**src/rtl/right_shift_denorm.sv**
```systemverilog
// right_shift_denorm: pipelined right-shift denormalizer with round-half-up
// rounding and an exactness flag. One shift stage per count bit, then a
// rounding stage. The whole pipe stalls together when the output is blocked.

module right_shift_denorm_stage #(
    parameter int IN_W = 22,
    parameter int SH   = 1
) (
    input  logic [IN_W-1:0] d,
    input  logic            guard,
    input  logic            sticky,
    input  logic            en,
    output logic [IN_W-1:0] shifted,
    output logic            guard_next,
    output logic            sticky_next
);
    // Bit that becomes the new guard, and the bits below it that fold into sticky.
    localparam logic [IN_W-1:0] GMASK = IN_W'(64'd1 << (SH - 1));
    localparam logic [IN_W-1:0] LMASK = IN_W'((64'd1 << (SH - 1)) - 64'd1);

    // Conditional shift by SH; the old guard is now discarded and joins sticky.
    always_comb begin
        shifted     = d;
        guard_next  = guard;
        sticky_next = sticky;
        if (en) begin
            shifted     = d >> SH;
            guard_next  = |(d & GMASK);
            sticky_next = sticky | guard | (|(d & LMASK));
        end
    end
endmodule

module right_shift_denorm #(
    parameter int IN_W  = 22,
    parameter int CNT_W = 5
) (
    input  logic             clk,
    input  logic             rst,
    input  logic [IN_W-1:0]  in,
    input  logic [CNT_W-1:0] cnt,
    input  logic             in_valid,
    output logic             in_ready,
    output logic [IN_W-1:0]  out,
    output logic             exact,
    output logic             out_valid,
    input  logic             out_ready
);
    logic                         stall;
    logic [CNT_W:0]               vld_pipe;
    logic [CNT_W-1:0][IN_W-1:0]   d_q, d_n;
    logic [CNT_W-1:0]             g_q, s_q, g_n, s_n;

    assign out_valid = vld_pipe[CNT_W];
    assign stall     = out_valid && !out_ready;
    assign in_ready  = !stall;

    genvar k;
    for (k = 0; k < CNT_W; k++) begin : stg
        // Count bits still needed from this stage on; c[0] enables this stage.
        logic [CNT_W-1-k:0] c;
        logic [IN_W-1:0]    pd;
        logic               pg, ps;

        if (k == 0) begin : src
            assign c  = cnt;
            assign pd = in;
            assign pg = 1'b0;
            assign ps = 1'b0;
        end else begin : src
            assign pd = d_q[k-1];
            assign pg = g_q[k-1];
            assign ps = s_q[k-1];
            // Remaining count bits travel alongside the data of this stage.
            always_ff @(posedge clk) begin
                if (rst)
                    c <= '0;
                else if (!stall)
                    c <= stg[k-1].c[CNT_W-k:1];
            end
        end

        right_shift_denorm_stage #(.IN_W(IN_W), .SH(1 << k)) u_stage (
            .d           (pd),
            .guard       (pg),
            .sticky      (ps),
            .en          (c[0]),
            .shifted     (d_n[k]),
            .guard_next  (g_n[k]),
            .sticky_next (s_n[k])
        );
    end

    // Pipeline registers: valid shift register, stage data and the rounded result.
    always_ff @(posedge clk) begin
        if (rst) begin
            vld_pipe <= '0;
            d_q      <= '0;
            g_q      <= '0;
            s_q      <= '0;
            out      <= '0;
            exact    <= 1'b0;
        end else if (!stall) begin
            vld_pipe <= {vld_pipe[CNT_W-1:0], in_valid && in_ready};
            d_q      <= d_n;
            g_q      <= g_n;
            s_q      <= s_n;
            // Adding the guard bit rounds half up; it cannot overflow IN_W.
            out      <= d_q[CNT_W-1] + IN_W'(g_q[CNT_W-1]);
            exact    <= ~(g_q[CNT_W-1] | s_q[CNT_W-1]);
        end
    end
endmodule

```
**config.mk**
```make
export PLATFORM = ihp-sg13g2
export DESIGN_NAME = right_shift_denorm
export DESIGN_NICKNAME = d
export VERILOG_FILES = /design/src/rtl/right_shift_denorm.sv
export SDC_FILE = /design/constraint.sdc
export NUM_CORES = 1
export LEC_CHECK = 0
export ABC_AREA = 1
export BUFFER_PORTS_ARGS = -buffer_cell sg13g2_buf_2
export CORE_AREA = 20 20 182 185
export CTS_CLUSTER_DIAMETER = 50
export DETAILED_ROUTE_END_ITERATION = 16
export DIE_AREA = 0 0 202 205
export GPL_TIMING_DRIVEN = 1
export HOLD_SLACK_MARGIN = 0.12
export PLACE_DENSITY = 0.89
export SYNTH_ARGS = -nofsm -noshare
export SYNTH_HDL_FRONTEND = slang
export SYNTH_SLANG_ARGS = --single-unit
```
**constraint.sdc**
```tcl
create_clock -name clk -period 1.5 [get_ports clk]
set_input_delay 0.45 -clock clk [delete_from_list [all_inputs] [get_ports clk]]
set_output_delay 0.45 -clock clk [all_outputs]
set_load 0.01 [all_outputs]
```
* Word level (Yosys, flattened, before mapping) *
Index checks and enable logic that the tools add are counted.

word-level totals
  register bits = 158
  output and inout bits = 25
  word-level logic and storage cells = 45

cells by class
  $add $sub $neg = 1
  mux-type cells = 14
  bitwise logic cells = 9
  reduce and logical (&&, ||, !) cells = 7

operators by type and width
  kind                                      number
  22-bit 2-to-1 mux                         5
  22-bit by 1-bit adder with 22-bit output  1
  15-bit OR reduction                       1
  1-bit 2-to-1 mux                          9
  1-bit bitwise OR                          8
  7-bit OR reduction                        1
  3-bit OR reduction                        1
  1-bit logical AND                         2
  1-bit logical NOT                         2
  1-bit NOT                                 1

* Logic depth before layout (Yosys ltp) *
Gate-level depths: netlist of the first run.

  depth in word-level cells = 4
  depth in mapped cells = 12
  depth with buffers taken out = 12

* Modules after synthesis *
From an unflattened synthesis of the first run, not the netlist that was laid out.

unflattened totals
  cell total of the unflattened synthesis = 1001
  area total of the unflattened synthesis = 15627.4 µm²

by module, submodules not included
  module                                     times used  cells an instance  area an instance (µm²)
  right_shift_denorm                         1           720                12397.8
  right_shift_denorm_stage (stg[0].u_stage)  1           75                 867.3
  right_shift_denorm_stage (stg[1].u_stage)  1           65                 673.1
  right_shift_denorm_stage (stg[3].u_stage)  1           57                 577.0
  right_shift_denorm_stage (stg[2].u_stage)  1           36                 573.4
  right_shift_denorm_stage (stg[4].u_stage)  1           48                 538.9

* Least setup slack after synthesis of the first run *
Ideal clock, no wire load.

  path kind = reg2reg
  from = reg g_q[4]
  to = reg out[21]
  arrival = 1.463 ns
  setup slack = -0.081 ns
  cell stages (with the launch flop) = 12
  path buffers = 0
  period minus slack after synthesis = 1.581 ns
  cells stage by stage = dfrbpq_1 nand2_2 nor3_2 nand4_1 nor3_2 nand4_1 nor3_2 nand2_2 nor2_2 nand3_1 nor2b_2 nor2b_2

between the ends
  word-level cells in the longest chain between the ends = 1

ends and longest elaborated chain
  what                                      line  RTL
  start, declared                           52    logic [CNT_W-1:0] g_q, s_q, g_n, s_n;
  start signal, assigned                    106   g_q <= g_n;
  22-bit by 1-bit adder with 22-bit output  109   out <= d_q[CNT_W-1] + IN_W'(g_q[CNT_W-1]);
  end signal, assigned                      109
  end, declared                             44    output logic [IN_W-1:0] out,

Every way passes these cells.
A chain may end at the register's enable or synchronous reset.

* Final worst setup path of the first run *
  from = reg d_q[89] (netlist name)
  to = reg out[18]

between the ends
  word-level cells in the longest chain between the ends = 1

ends and longest elaborated chain
  what                                      line  RTL
  start, declared                           51    logic [CNT_W-1:0][IN_W-1:0] d_q, d_n;
  start signal, assigned                    105   d_q <= d_n;
  22-bit by 1-bit adder with 22-bit output  109

Every way passes these cells.

==> results of run 1 <==
## flip-flops by register name, indices dropped and copies added, names as in the netlist
name / count
stg.pd: 88
d_q: 22
s_q: 4
exact: 1
g_q: 5
stg.c: 10
out: 22
vld_pipe: 6
## final cells by class
type	count	area (sq um)
Tie cell	158	1150
Multi-Input combinational cell	583	5330
Clock buffer	49	1500
Timing Repair Buffer	204	1750
Inverter	47	265
Sequential cell	158	7750
Fill cell	1116	7920
Clock inverter	2	10.9
## layout by cell type, fill, tap and decap left out, types with 3 or more instances in the layout
master | synthesis | layout
nor2_1 | 39 | 37
buf_1 | 71 | 124
nand3_1 | 3 | 3
buf_16 | 0 | 16
buf_4 | 0 | 5
dfrbpq_2 | 0 | 4
nand2_1 | 26 | 25
nand2_2 | 2 | 3
tiehi | 1 | 158
nor3_1 | 33 | 33
nand2b_1 | 70 | 70
xnor2_1 | 15 | 15
nor3_2 | 3 | 3
nand4_1 | 7 | 7
buf_2 | 1 | 68
dfrbpq_1 | 158 | 154
inv_1 | 46 | 46
o21ai_1 | 214 | 214
buf_8 | 0 | 40
nor4_1 | 3 | 3
nor2_2 | 1 | 3
a21oi_1 | 157 | 157
## per-stage QoR
step           instance area (sq um)  instances  total power, W  setup slack (ns)  util, %
2_1_floorplan                  15000       1018         0.00650           -0.0558        -
3_3_place_gp                   16100       1139         0.00668            0.0689     62.8
3_5_place_dp                   16100       1140         0.00671           -0.0224     62.9
4_1_cts                        17700       1193          0.0113           -0.0263     68.8
5_1_grt                        17800       1201          0.0116           -0.0930     69.2
6_report                       17800       1201          0.0113           -0.0250     69.2
## layer usage
| layer | vias to the layer above | track usage (%) | wire length (microns) |
|---|---|---|---|
| Metal5 | - | 0 | 0 |
| Metal2 | 3155 | 23.0 | 14600 |
| Metal4 | 0 | 0.140 | 1440 |
| Metal1 | 3625 | - | - |
| Metal3 | 261 | 12.2 | 10800 |
## path summary, 6_finish.rpt
kind                            slack [ns]                  endpoint  depth (start not counted)
worst max register to register       -0.02      out[18]$_SDFFE_PP0N_                         11
worst max-delay path                 -0.02      out[18]$_SDFFE_PP0N_                         11
worst min-delay path                  0.27     d_q[106]$_SDFFE_PP0N_                          2
worst min register to register        0.29  stg[1].c[3]$_SDFFE_PP0N_                          2
## cells by family after synthesis
group           share of synthesized area (%)
flops                                    55.9
other cells                            0.0524
simple gates                             12.2
xor+xnor                                 1.78
buf+inv                                  5.65
compound gates                           24.4
## repair_timing
action,CTS,global route
pin swaps,1,4
setup buffers,2,9
endpoints found under the hold margin,0,0
setup endpoints to repair,5,8
resized for setup,2,9
hold buffers,0,0
## report_power, final
| group | switching (W) | internal, W |
|---|---|---|
| combinational | 0.000360 | 0.000229 |
| clock | 0.00141 | 0.00316 |
| sequential | 0.000115 | 0.00599 |
==> metrics.md, run 1 <==
| Metric | Value |
|---|---|
| Hold WS | between 0.2 and 0.3 ns |
| Slew Viols, Final | 0 |
| Gr ovfl total | 0 |
| Antenna cells | 0 |
| Most used cell, CP | nor3_2 |
| HPWL after DPL | between 15000 and 20000 microns |
| Layout cell share with drive strength beyond 1 | ~12% |
| Slew @ Worst Pin | about 0.23 ns |
| Clk_skew | approximately 0.0040 ns |
| Post-DRT Antenna Nets | 0 |
| Detailed Route WL | ~27000 microns |
| P&R area growth vs syn | 28.2% |
| Gr usage total | around 8.5% |
| Htree depth | 5 |
| Seq cells post-synth | about 160 |
| Die Area | 41400 sq um |
| Tcrit/Tclk final | 102% |
| Yosys warning total | 1 |
| Most common cell in the netlist | o21ai_1 |
| CP Capture Type | register |
| Sink Count | roughly 160 |
| Synth top area share | between 50% and 60% |
| Crit. Startpoint | d_q[89]$_SDFFE_PP0N_ |
| CTS tree | built |
| Hold Path Origin | rst |
| Setup violations, final | 2 |
| Minimum clock period | between 1.5 and 2 ns |
| Clk root buf | buf_8 |
| First-pass GRT wire length | ~42000 microns |
| HP Class | primary input to register |
| Largest net degree at the start of global routing | 17 |
| Max FO, Critical Path | 4 |
| Number of remaining DRC errors | 0 |
| Cells after Synth | around 860 |
| Site Rows | 42 |
| Synth Flop Type | dfrbpq_1 |
| Max capacitance violation total | 0 |
| Max clock buf depth | 3 |
| Worst path slowest cell | dfrbpq_2 |
| Synth area leaders | dfrbpq_1, o21ai_1, a21oi_1, nand2b_1, buf_1 |
| Nets | 1232 |
| TAP cells | 0 |
| IR drop worst, VDD | slightly below 0.02 V |
| Pre-Repair DR Iteration Count | 4 |
| Post-Syn Area | between 10000 and 15000 sq um |
| Die H | about 200 microns |
| Final hold vios | 0 |
| GPL Wtd Cong | 0.540 |
| Port Buffers | between 50 and 60 |
| Initial Util | a little over half |
| CTS clk-pin slew, worst paths | roughly 0.030 ns |
| Drt initial violations | between 400 and 500 |
| Setup_tns | -0.0328 ns |
| CP Cell Sequence | inv_4 > nor3_2 > nand4_1 > nor3_2 > nand4_1 > buf_2 > nor3_2 > nand2_2 > nor2_2 > xnor2_1 > a21oi_1 |
| CP arrival | between 1.5 and 2 ns |
| Pwr/cell area | about 630 nW/um^2 |
| Max Clk Rate | roughly 0.66 GHz |
| Critical R2R Launch | d_q[89]$_SDFFE_PP0N_ |
| Synth cell count leaders | o21ai_1, dfrbpq_1, a21oi_1, buf_1, nand2b_1 |
| Relative slew slack | about nine tenths |
| WS Path Type | register to register |
| Worst path top cell family by delay | simple AND/OR/NAND/NOR gates |
| Worst-Skew Late Latency | between 0.3 and 0.4 ns |
| Lkg Pwr | 634 nW |
| Worst Path Required | between 1.5 and 2 ns |
| Vias per Instance | approximately 5.9 |
| Number of distinct library cells after synthesis | 24 |
| Total core area | roughly 26000 sq um |
| Setup ws final | -0.0250 ns |
| IO Pins | between 50 and 60 |
| Via count | ~7000 |
| Seq/Total Area, Yosys | between 50% and 60% |
| Synth area leader | dfrbpq_1 |
| Initial antenna violation count | 0 |
| Num CTS Buffers | 49 |
| Status | finished, violations left |
| RSZ-0062 raised after global routing | true |
| Worst Setup Start Kind | register |
| Critical Path Max Stage Delay | about 0.20 ns |
| DR WL/cell | 22.3 microns |
| Vias in the first global route | just under 7000 |
| CP Buf/Inv Count | 2 |
| Die Wd | between 200 and 250 microns |
| Max-fanout violation count | 1 |
| Synthesized area per cell | 16.1 sq um |
| Failing checks | fanout limit, setup timing |
(Power assumes the default switching activity.)
==> run 2: changes to the inputs <==
Settings changed: BUFFER_PORTS_ARGS -buffer_cell sg13g2_buf_2 to default, CORE_AREA 20 20 182 185 to 20 20 179 182, DIE_AREA 0 0 202 205 to 0 0 199 202, DONT_BUFFER_PORTS from default to 1.
==> metrics.md, run 2 (same netlist as run 1, synthesis figures left out) <==
| Metric | Value |
|---|---|
| Critical R2R Launch | g_q[4]$_SDFFE_PP0N_ |
| Max FFs per register | 88 (unchanged) |
| Port Buffers | 0 (-100%) |
| Number of remaining DRC errors | 0 (unchanged) |
| CP Capture Type | register |
| Minimum clock period | 1.66 ns (+0.133 ns) |
| Drt initial violations | 446 (-4.1%) |
| Initial Util | 55.1% (+1.1 points) |
| Setup ws final | -0.158 ns (-0.133 ns) |
| CP endpoint | out[21]$_SDFFE_PP0N_ |
| Fill count | 1088 (-2.5%) |
| IO Pins | 56 (unchanged) |
| Pwr/cell area | 645 nW/um^2 (+1.7%) |
| Clk root buf | buf_8 |
| R2R Path End | out[21]$_SDFFE_PP0N_ |
| Metal2 usage | 23.1% (+0.15 points) |
| CTS tree | built |
| Final hold vios | 0 (unchanged) |
| Vias in the first global route | 6689 (-0.51%) |
| Num CTS Buffers | 49 (unchanged) |
| Max clock buf depth | 3 (unchanged) |
| Worst-case reg-to-reg path depth | 13 (+2) |
| GR Util Metal3 | 12.9% (+0.73 points) |
| Failing checks | fanout limit, setup timing |
| Gr busiest metal | Metal2 |
| Most common cell after layout, fill and taps aside | o21ai_1 |
| Psw | 0.00184 W (-2.1%) |
| Max-fanout violation count | 2 (+1) |
| Sink Count | 158 (unchanged) |
| IR drop worst, VDD | 0.0146 V (-24%) |
| Layout cell share with drive strength beyond 1 | 8.68% (-3.6 points) |
| Tcrit/Tclk final | 111% (+8.9 points) |
| Die Area | 40200 sq um (-2.9%) |
| Slew @ Worst Pin | 0.343 ns (+0.116 ns) |
| GR Util Metal4 | 0.370% (+0.23 points) |
| Htree depth | 5 (unchanged) |
| Setup_tns | -0.674 ns (-0.641 ns) |
| Status | finished, violations left |
| Detailed Route WL | 26700 microns (-0.55%) |
| Worst Setup Start Kind | register |
| CP arrival | 1.93 ns (+0.16 ns) |
| Post-DRT Antenna Nets | 0 (unchanged) |
| Pint | 0.00937 W (-0.20%) |
| Net Sw Frac | 16.4% (-0.27 points) |
| Max capacitance violation total | 0 (unchanged) |
| Initial antenna violation count | 0 (unchanged) |
| HPWL after DPL | 18200 microns (-4.5%) |
| Final Core Density | 69.1% (about the same) |
| Max Clk Rate | 0.603 GHz (-8.0%) |
| Lkg Pwr | 619 nW (-2.3%) |
| Site Rows | 42 (unchanged) |
| Antenna cells | 0 (unchanged) |
| Die Wd | 199 microns (-1.5%) |
| DR WL/cell | 23.2 microns (+3.7%) |
| TAP cells | 0 (unchanged) |
| Via count | 6872 (-2.4%) |
| Vias per Instance | 5.97 (+1.8%) |
| Largest net degree at the start of global routing | 36 (+19) |
| Slew Viols, Final | 0 (unchanged) |
| CTS clk-pin slew, worst paths | 0.03 ns (about the same) |
| Nets | 1183 (-4.0%) |
| Clk_skew | 0.0191 ns (+0.0151 ns) |
| Gr usage total | 8.83% (+0.34 points) |
| R2r setup slk | -0.16 ns (-0.13 ns) |
| GPL Wtd Cong | 0.536 (-0.80%) |
| Crit. Startpoint | g_q[4]$_SDFFE_PP0N_ |
| Sequential Power Share | 54.5% (+0.3 points) |
| Total core area | 25100 sq um (-2.1%) |
| P&R area growth vs syn | 25.5% |
| Max FO, Critical Path | 4 (unchanged) |
| Worst Path Required | 1.77 ns (+0.03 ns) |
| Logic pwr share | 4.9% (-0.3 points) |
| RSZ-0062 raised after global routing | true |
| Setup violations, final | 8 (+6) |
| Gr ovfl total | 0 (unchanged) |
| Commonest cells after routing, fill and taps aside | o21ai_1, tiehi, a21oi_1, dfrbpq_1, buf_1 |
| Clock share of power | 40.6% (about the same) |
| WS Path Type | register to register |
| HP Class | primary input to register |
| Die H | 202 microns (-1.5%) |
| Pre-Repair DR Iteration Count | 5 (+1) |
| Relative slew slack | 86.3% (-4.6 points) |
| Worst-Skew Late Latency | 0.38 ns (about the same) |
| First-pass GRT wire length | 42200 microns (+1.1%) |
## run 2: cell count changes in the layout (fill, tap and decap cells not counted), moves of 2 or more
| cell | delta |
|---|---|
| dfrbpq_2 | -2 |
| buf_4 | -3 |
| dlygate4sd3_1 | +3 |
| inv_2 | +2 |
| buf_2 | -51 |
| buf_8 | +3 |
| dfrbpq_1 | +2 |
## run 2: worst min-delay path by stage
stage | startpoint | to | slack (ns) | cells after the start
floorplan | stg[1].c[1]$_SDFFE_PP0N_ | stg[1].c[1]$_SDFFE_PP0N_ | 0.27 | 2
global placement | stg[3].c[1]$_SDFFE_PP0N_ | stg[3].c[1]$_SDFFE_PP0N_ | 0.28 | 2
detailed placement | vld_pipe[0]$_SDFFE_PP0N_ | vld_pipe[1]$_SDFFE_PP0N_ | 0.28 | 2
CTS | rst | vld_pipe[5]$_SDFFE_PP0N_ | 0.14 | 1
global route | rst | d_q[101]$_SDFFE_PP0N_ | 0.12 | 1
finish | rst | d_q[97]$_SDFFE_PP0N_ | 0.14 | 1
## run 2: power groups by stage
stage / sequential [W] / combinational, W / clock (W)
finish: 0.00611 / 0.000548 / 0.00455
global placement: 0.00615 / 0.000489 / 0
CTS: 0.00611 / 0.000520 / 0.00458
detailed placement: 0.00615 / 0.000505 / 0
global route: 0.00613 / 0.000618 / 0.00478
floorplan: 0.00611 / 0.000386 / 0
## run 2: critical path: stages, from the launching register on
cell and delay [ns]:
dfrbpq_2 0.19, nand2_2 0.07, nor3_2 0.11, nand4_1 0.17, nor3_2 0.13, nand4_1 0.14
buf_2 0.12, nor3_2 0.15, buf_1 0.11, nand4_1 0.11, nand2_1 0.07, nand2_2 0.06
nor2b_2 0.07, nor2b_2 0.03
## run 2: cell type report
type | instances | area, sq um | share of cell area, %
Inverter | 47 | 263 | 1.51
Clock buffer | 49 | 1500 | 8.66
Tie cell | 158 | 1150 | 6.60
Sequential cell | 158 | 7740 | 44.6
Clock inverter | 2 | 10.9 | 0.0626
Multi-Input combinational cell | 583 | 5350 | 30.8
Timing Repair Buffer | 155 | 1360 | 7.83
## run 2: per-stage QoR
stage	power [W]	std cells	instance area [sq um]	hold slack, ns	setup slack, ns
after global routing	0.0115	1152	17400	0.123	-0.303
after detailed placement	0.00666	1080	15600	0.280	-0.0952
after global placement	0.00664	1080	15600	0.278	0.0640
after floorplan	0.00650	1018	15000	0.268	-0.0558
after CTS	0.0112	1150	17300	0.139	-0.0947
final	0.0112	1152	17400	0.142	-0.158
## run 2: routing by layer
metal	wire length, microns	part of all wire (%)
Metal2	14500	54
Metal3	10700	40
Metal5	33	0.12
Metal4	1450	5.4
## run 2: what timing repair did
item / in CTS / in global routing
pin swaps: 3 / 12
gates resized for setup: 9 / 7
cloned: 0 / 0
hold buffers: 0 / 3
hold endpoints to repair: 0 / 16
setup endpoints to repair: 5 / 15
setup buffers: 19 / 9
==> run 3: changes to the inputs <==
Settings changed: CELL_PAD_IN_SITES_DETAIL_PLACEMENT from default to 0, CELL_PAD_IN_SITES_GLOBAL_PLACEMENT from default to 1, CORE_AREA 20 20 179 182 to 20 20 197 200, DIE_AREA 0 0 199 202 to 0 0 217 220.
==> metrics.md, run 3 (same netlist as run 1, synthesis figures left out) <==
| Metric | Value |
|---|---|
| Status | finished, violations left |
| Failing checks | fanout limit |
| Layout cell share with drive strength beyond 1 | 8.64% (-0.039 points) |
| Number of remaining DRC errors | 0 (unchanged) |
| Worst Setup Start Kind | register |
| Critical R2R Launch | d_q[89]$_SDFFE_PP0N_ |
| P&R area growth vs syn | 24.2% |
| CTS tree | built |
| CP arrival | 1.75 ns (-0.18 ns) |
| Routed Metal4 length | 400 microns (-72%) |
| Clk_skew | 0.00531 ns (-0.0138 ns) |
| Relative slew slack | 87.8% (+1.5 points) |
| Detailed Route WL | 24300 microns (-9.0%) |
| Metal3 wire len | 10800 microns (+0.53%) |
| Die Wd | 217 microns (+9.0%) |
| Minimum clock period | 1.50 ns (-0.162 ns) |
| Lkg Pwr | 945 nW (+53%) |
| Tcrit/Tclk final | 99.8% (-11 points) |
| R2R Path End | out[21]$_SDFFE_PP0N_ |
| CP Capture Type | register |
| Max FFs per register | 88 (unchanged) |
| Initial antenna violation count | 0 (unchanged) |
| TAP cells | 0 (unchanged) |
| Site Rows | 46 (+9.5%) |
| Pwr/cell area | 651 nW/um^2 (+0.98%) |
| Finished Layout Cells | 1134 (-1.6%) |
| DR WL/cell | 21.4 microns (-7.6%) |
| Vias in the first global route | 6482 (-3.1%) |
| HPWL after DPL | 18100 microns (-0.78%) |
| Wl on Metal2 | 13100 microns (-9.5%) |
| Max FO, Critical Path | 4 (unchanged) |
| Hold Path Origin | rst |
| Num CTS Buffers | 49 (unchanged) |
| Max-fanout violation count | 1 (-1) |
| Die H | 220 microns (+8.9%) |
| Setup_tns | 0 ns (+0.674 ns) |
| IO Pins | 56 (unchanged) |
| Htree depth | 5 (unchanged) |
| RSZ-0062 raised after global routing | true |
| Max Clk Rate | 0.668 GHz (+11%) |
| Setup violations, final | 0 (-8) |
| GPL Wtd Cong | 0.530 (-1.1%) |
| Slew @ Worst Pin | 0.306 ns (-0.0365 ns) |
| Final hold vios | 0 (unchanged) |
| Antenna cells | 0 (unchanged) |
| Worst-case reg-to-reg path depth | 12 (-1) |
| Hold endpoint | vld_pipe[5]$_SDFFE_PP0N_ |
| Dpl cells | 1068 (-1.1%) |
| IR drop worst, VDD | 0.0131 V (-10%) |
| Drt initial violations | 232 (-48%) |
| Most common cell after layout, fill and taps aside | o21ai_1 |
| Largest net degree at the start of global routing | 36 (unchanged) |
| CTS clk-pin slew, worst paths | 0.03 ns (about the same) |
| WS Path Type | register to register |
| Nets | 1164 (-1.6%) |
| Max clock buf depth | 3 (unchanged) |
| Worst Path Required | 1.75 ns (-0.02 ns) |
| Sink Count | 158 (unchanged) |
| Via count | 6192 (-9.9%) |
| Clk root buf | buf_8 |
| R2r setup slk | 0.004 ns (+0.16 ns) |
| Cts hold-fix bufs | 0 (unchanged) |
| Post-DRT Antenna Nets | 0 (unchanged) |
| Max capacitance violation total | 0 (unchanged) |
| Die Area | 47700 sq um (+19%) |
| HP Class | primary input to register |
| Worst-Skew Late Latency | 0.37 ns (about the same) |
| Vias per Instance | 5.46 (-8.5%) |
| Commonest cells after routing, fill and taps aside | o21ai_1, tiehi, a21oi_1 |
| First-pass GRT wire length | 39000 microns (-7.6%) |
| Gr ovfl total | 0 (unchanged) |
| Gr usage total | 6.89% (-1.9 points) |
| Slew Viols, Final | 0 (unchanged) |
| Hold Crit Depth | 1 (unchanged) |
| Pre-Repair DR Iteration Count | 4 (-1) |
| Initial Util | 45.1% (-10 points) |
| Total core area | 30700 sq um (+22%) |
| Port Buffers | 0 (unchanged) |
==> run 3: per-stage QoR <==
stage | hold slack (ns) | area (sq um) | setup slack (ns) | utilization [%] | total power [W]
after floorplan | 0.268 | 15000 | -0.0558 | - | 0.00650
after global placement | 0.277 | 15600 | -0.0306 | 50.6 | 0.00665
after global routing | 0.129 | 17200 | -0.182 | 56.0 | 0.0116
after CTS | 0.136 | 17200 | 0.000441 | 55.9 | 0.0113
after detailed placement | 0.282 | 15600 | -0.0971 | 50.6 | 0.00666
final | 0.144 | 17200 | 0.00360 | 56.0 | 0.0112
==> run 3: routing by layer <==
| metal | share of wire (%) | up-vias | global-route usage, % |
|---|---|---|---|
| Metal2 | 54 | 2650 | 17.0 |
| Metal4 | 1.6 | 0 | 0.112 |
| Metal1 | - | 3479 | - |
| Metal3 | 44 | 63 | 11.1 |
| Metal5 | 0 | - | 0 |
==> run 3: cell type report <==
| cell class | count | area (sq um) |
|---|---|---|
| fill | 1689 | 13500 |
| sequential | 158 | 7750 |
| multi-input combinational | 583 | 5330 |
| clock buffer | 50 | 1510 |
| timing repair buffer | 136 | 1190 |
| tie | 158 | 1150 |
| inverter | 47 | 265 |
| clock inverter | 2 | 10.9 |
==> run 3: worst max-delay path by stage <==
| stage | from | end | slack [ns] |
|---|---|---|---|
| after floorplan | g_q[4]$_SDFFE_PP0N_ | out[21]$_SDFFE_PP0N_ | -0.06 |
| after global placement | d_q[88]$_SDFFE_PP0N_ | out[21]$_SDFFE_PP0N_ | -0.03 |
| after detailed placement | d_q[88]$_SDFFE_PP0N_ | out[21]$_SDFFE_PP0N_ | -0.1 |
| after CTS | d_q[90]$_SDFFE_PP0N_ | out[20]$_SDFFE_PP0N_ | 0.0004 |
| after global routing | d_q[88]$_SDFFE_PP0N_ | out[20]$_SDFFE_PP0N_ | -0.18 |
| final | d_q[89]$_SDFFE_PP0N_ | out[21]$_SDFFE_PP0N_ | 0.004 |
==> run 3: worst max-delay path: stages, from the launching register on <==
cell      delay, ns
dfrbpq_2       0.20
inv_4          0.03
nor3_2         0.10
nand4_1        0.17
nor3_2         0.11
nand4_1        0.10
buf_2          0.12
nor3_2         0.15
nand2_2        0.10
nor2_2         0.08
nand3_1        0.08
nor2b_2        0.09
nor2b_2        0.04
==> run 3: power breakdown <==
part	internal [W]	total [W]	switching, W
registers	0.00599	0.00611	0.000118
clock network	0.00317	0.00458	0.00140
logic	0.000209	0.000519	0.000310
total	0.00937	0.0112	0.00183
==> run 3: what timing repair did <==
action,4_1_cts,5_1_grt
pin swaps,1,4
gates resized for setup,1,6
endpoints found under the setup margin,6,11
setup buffers,14,3
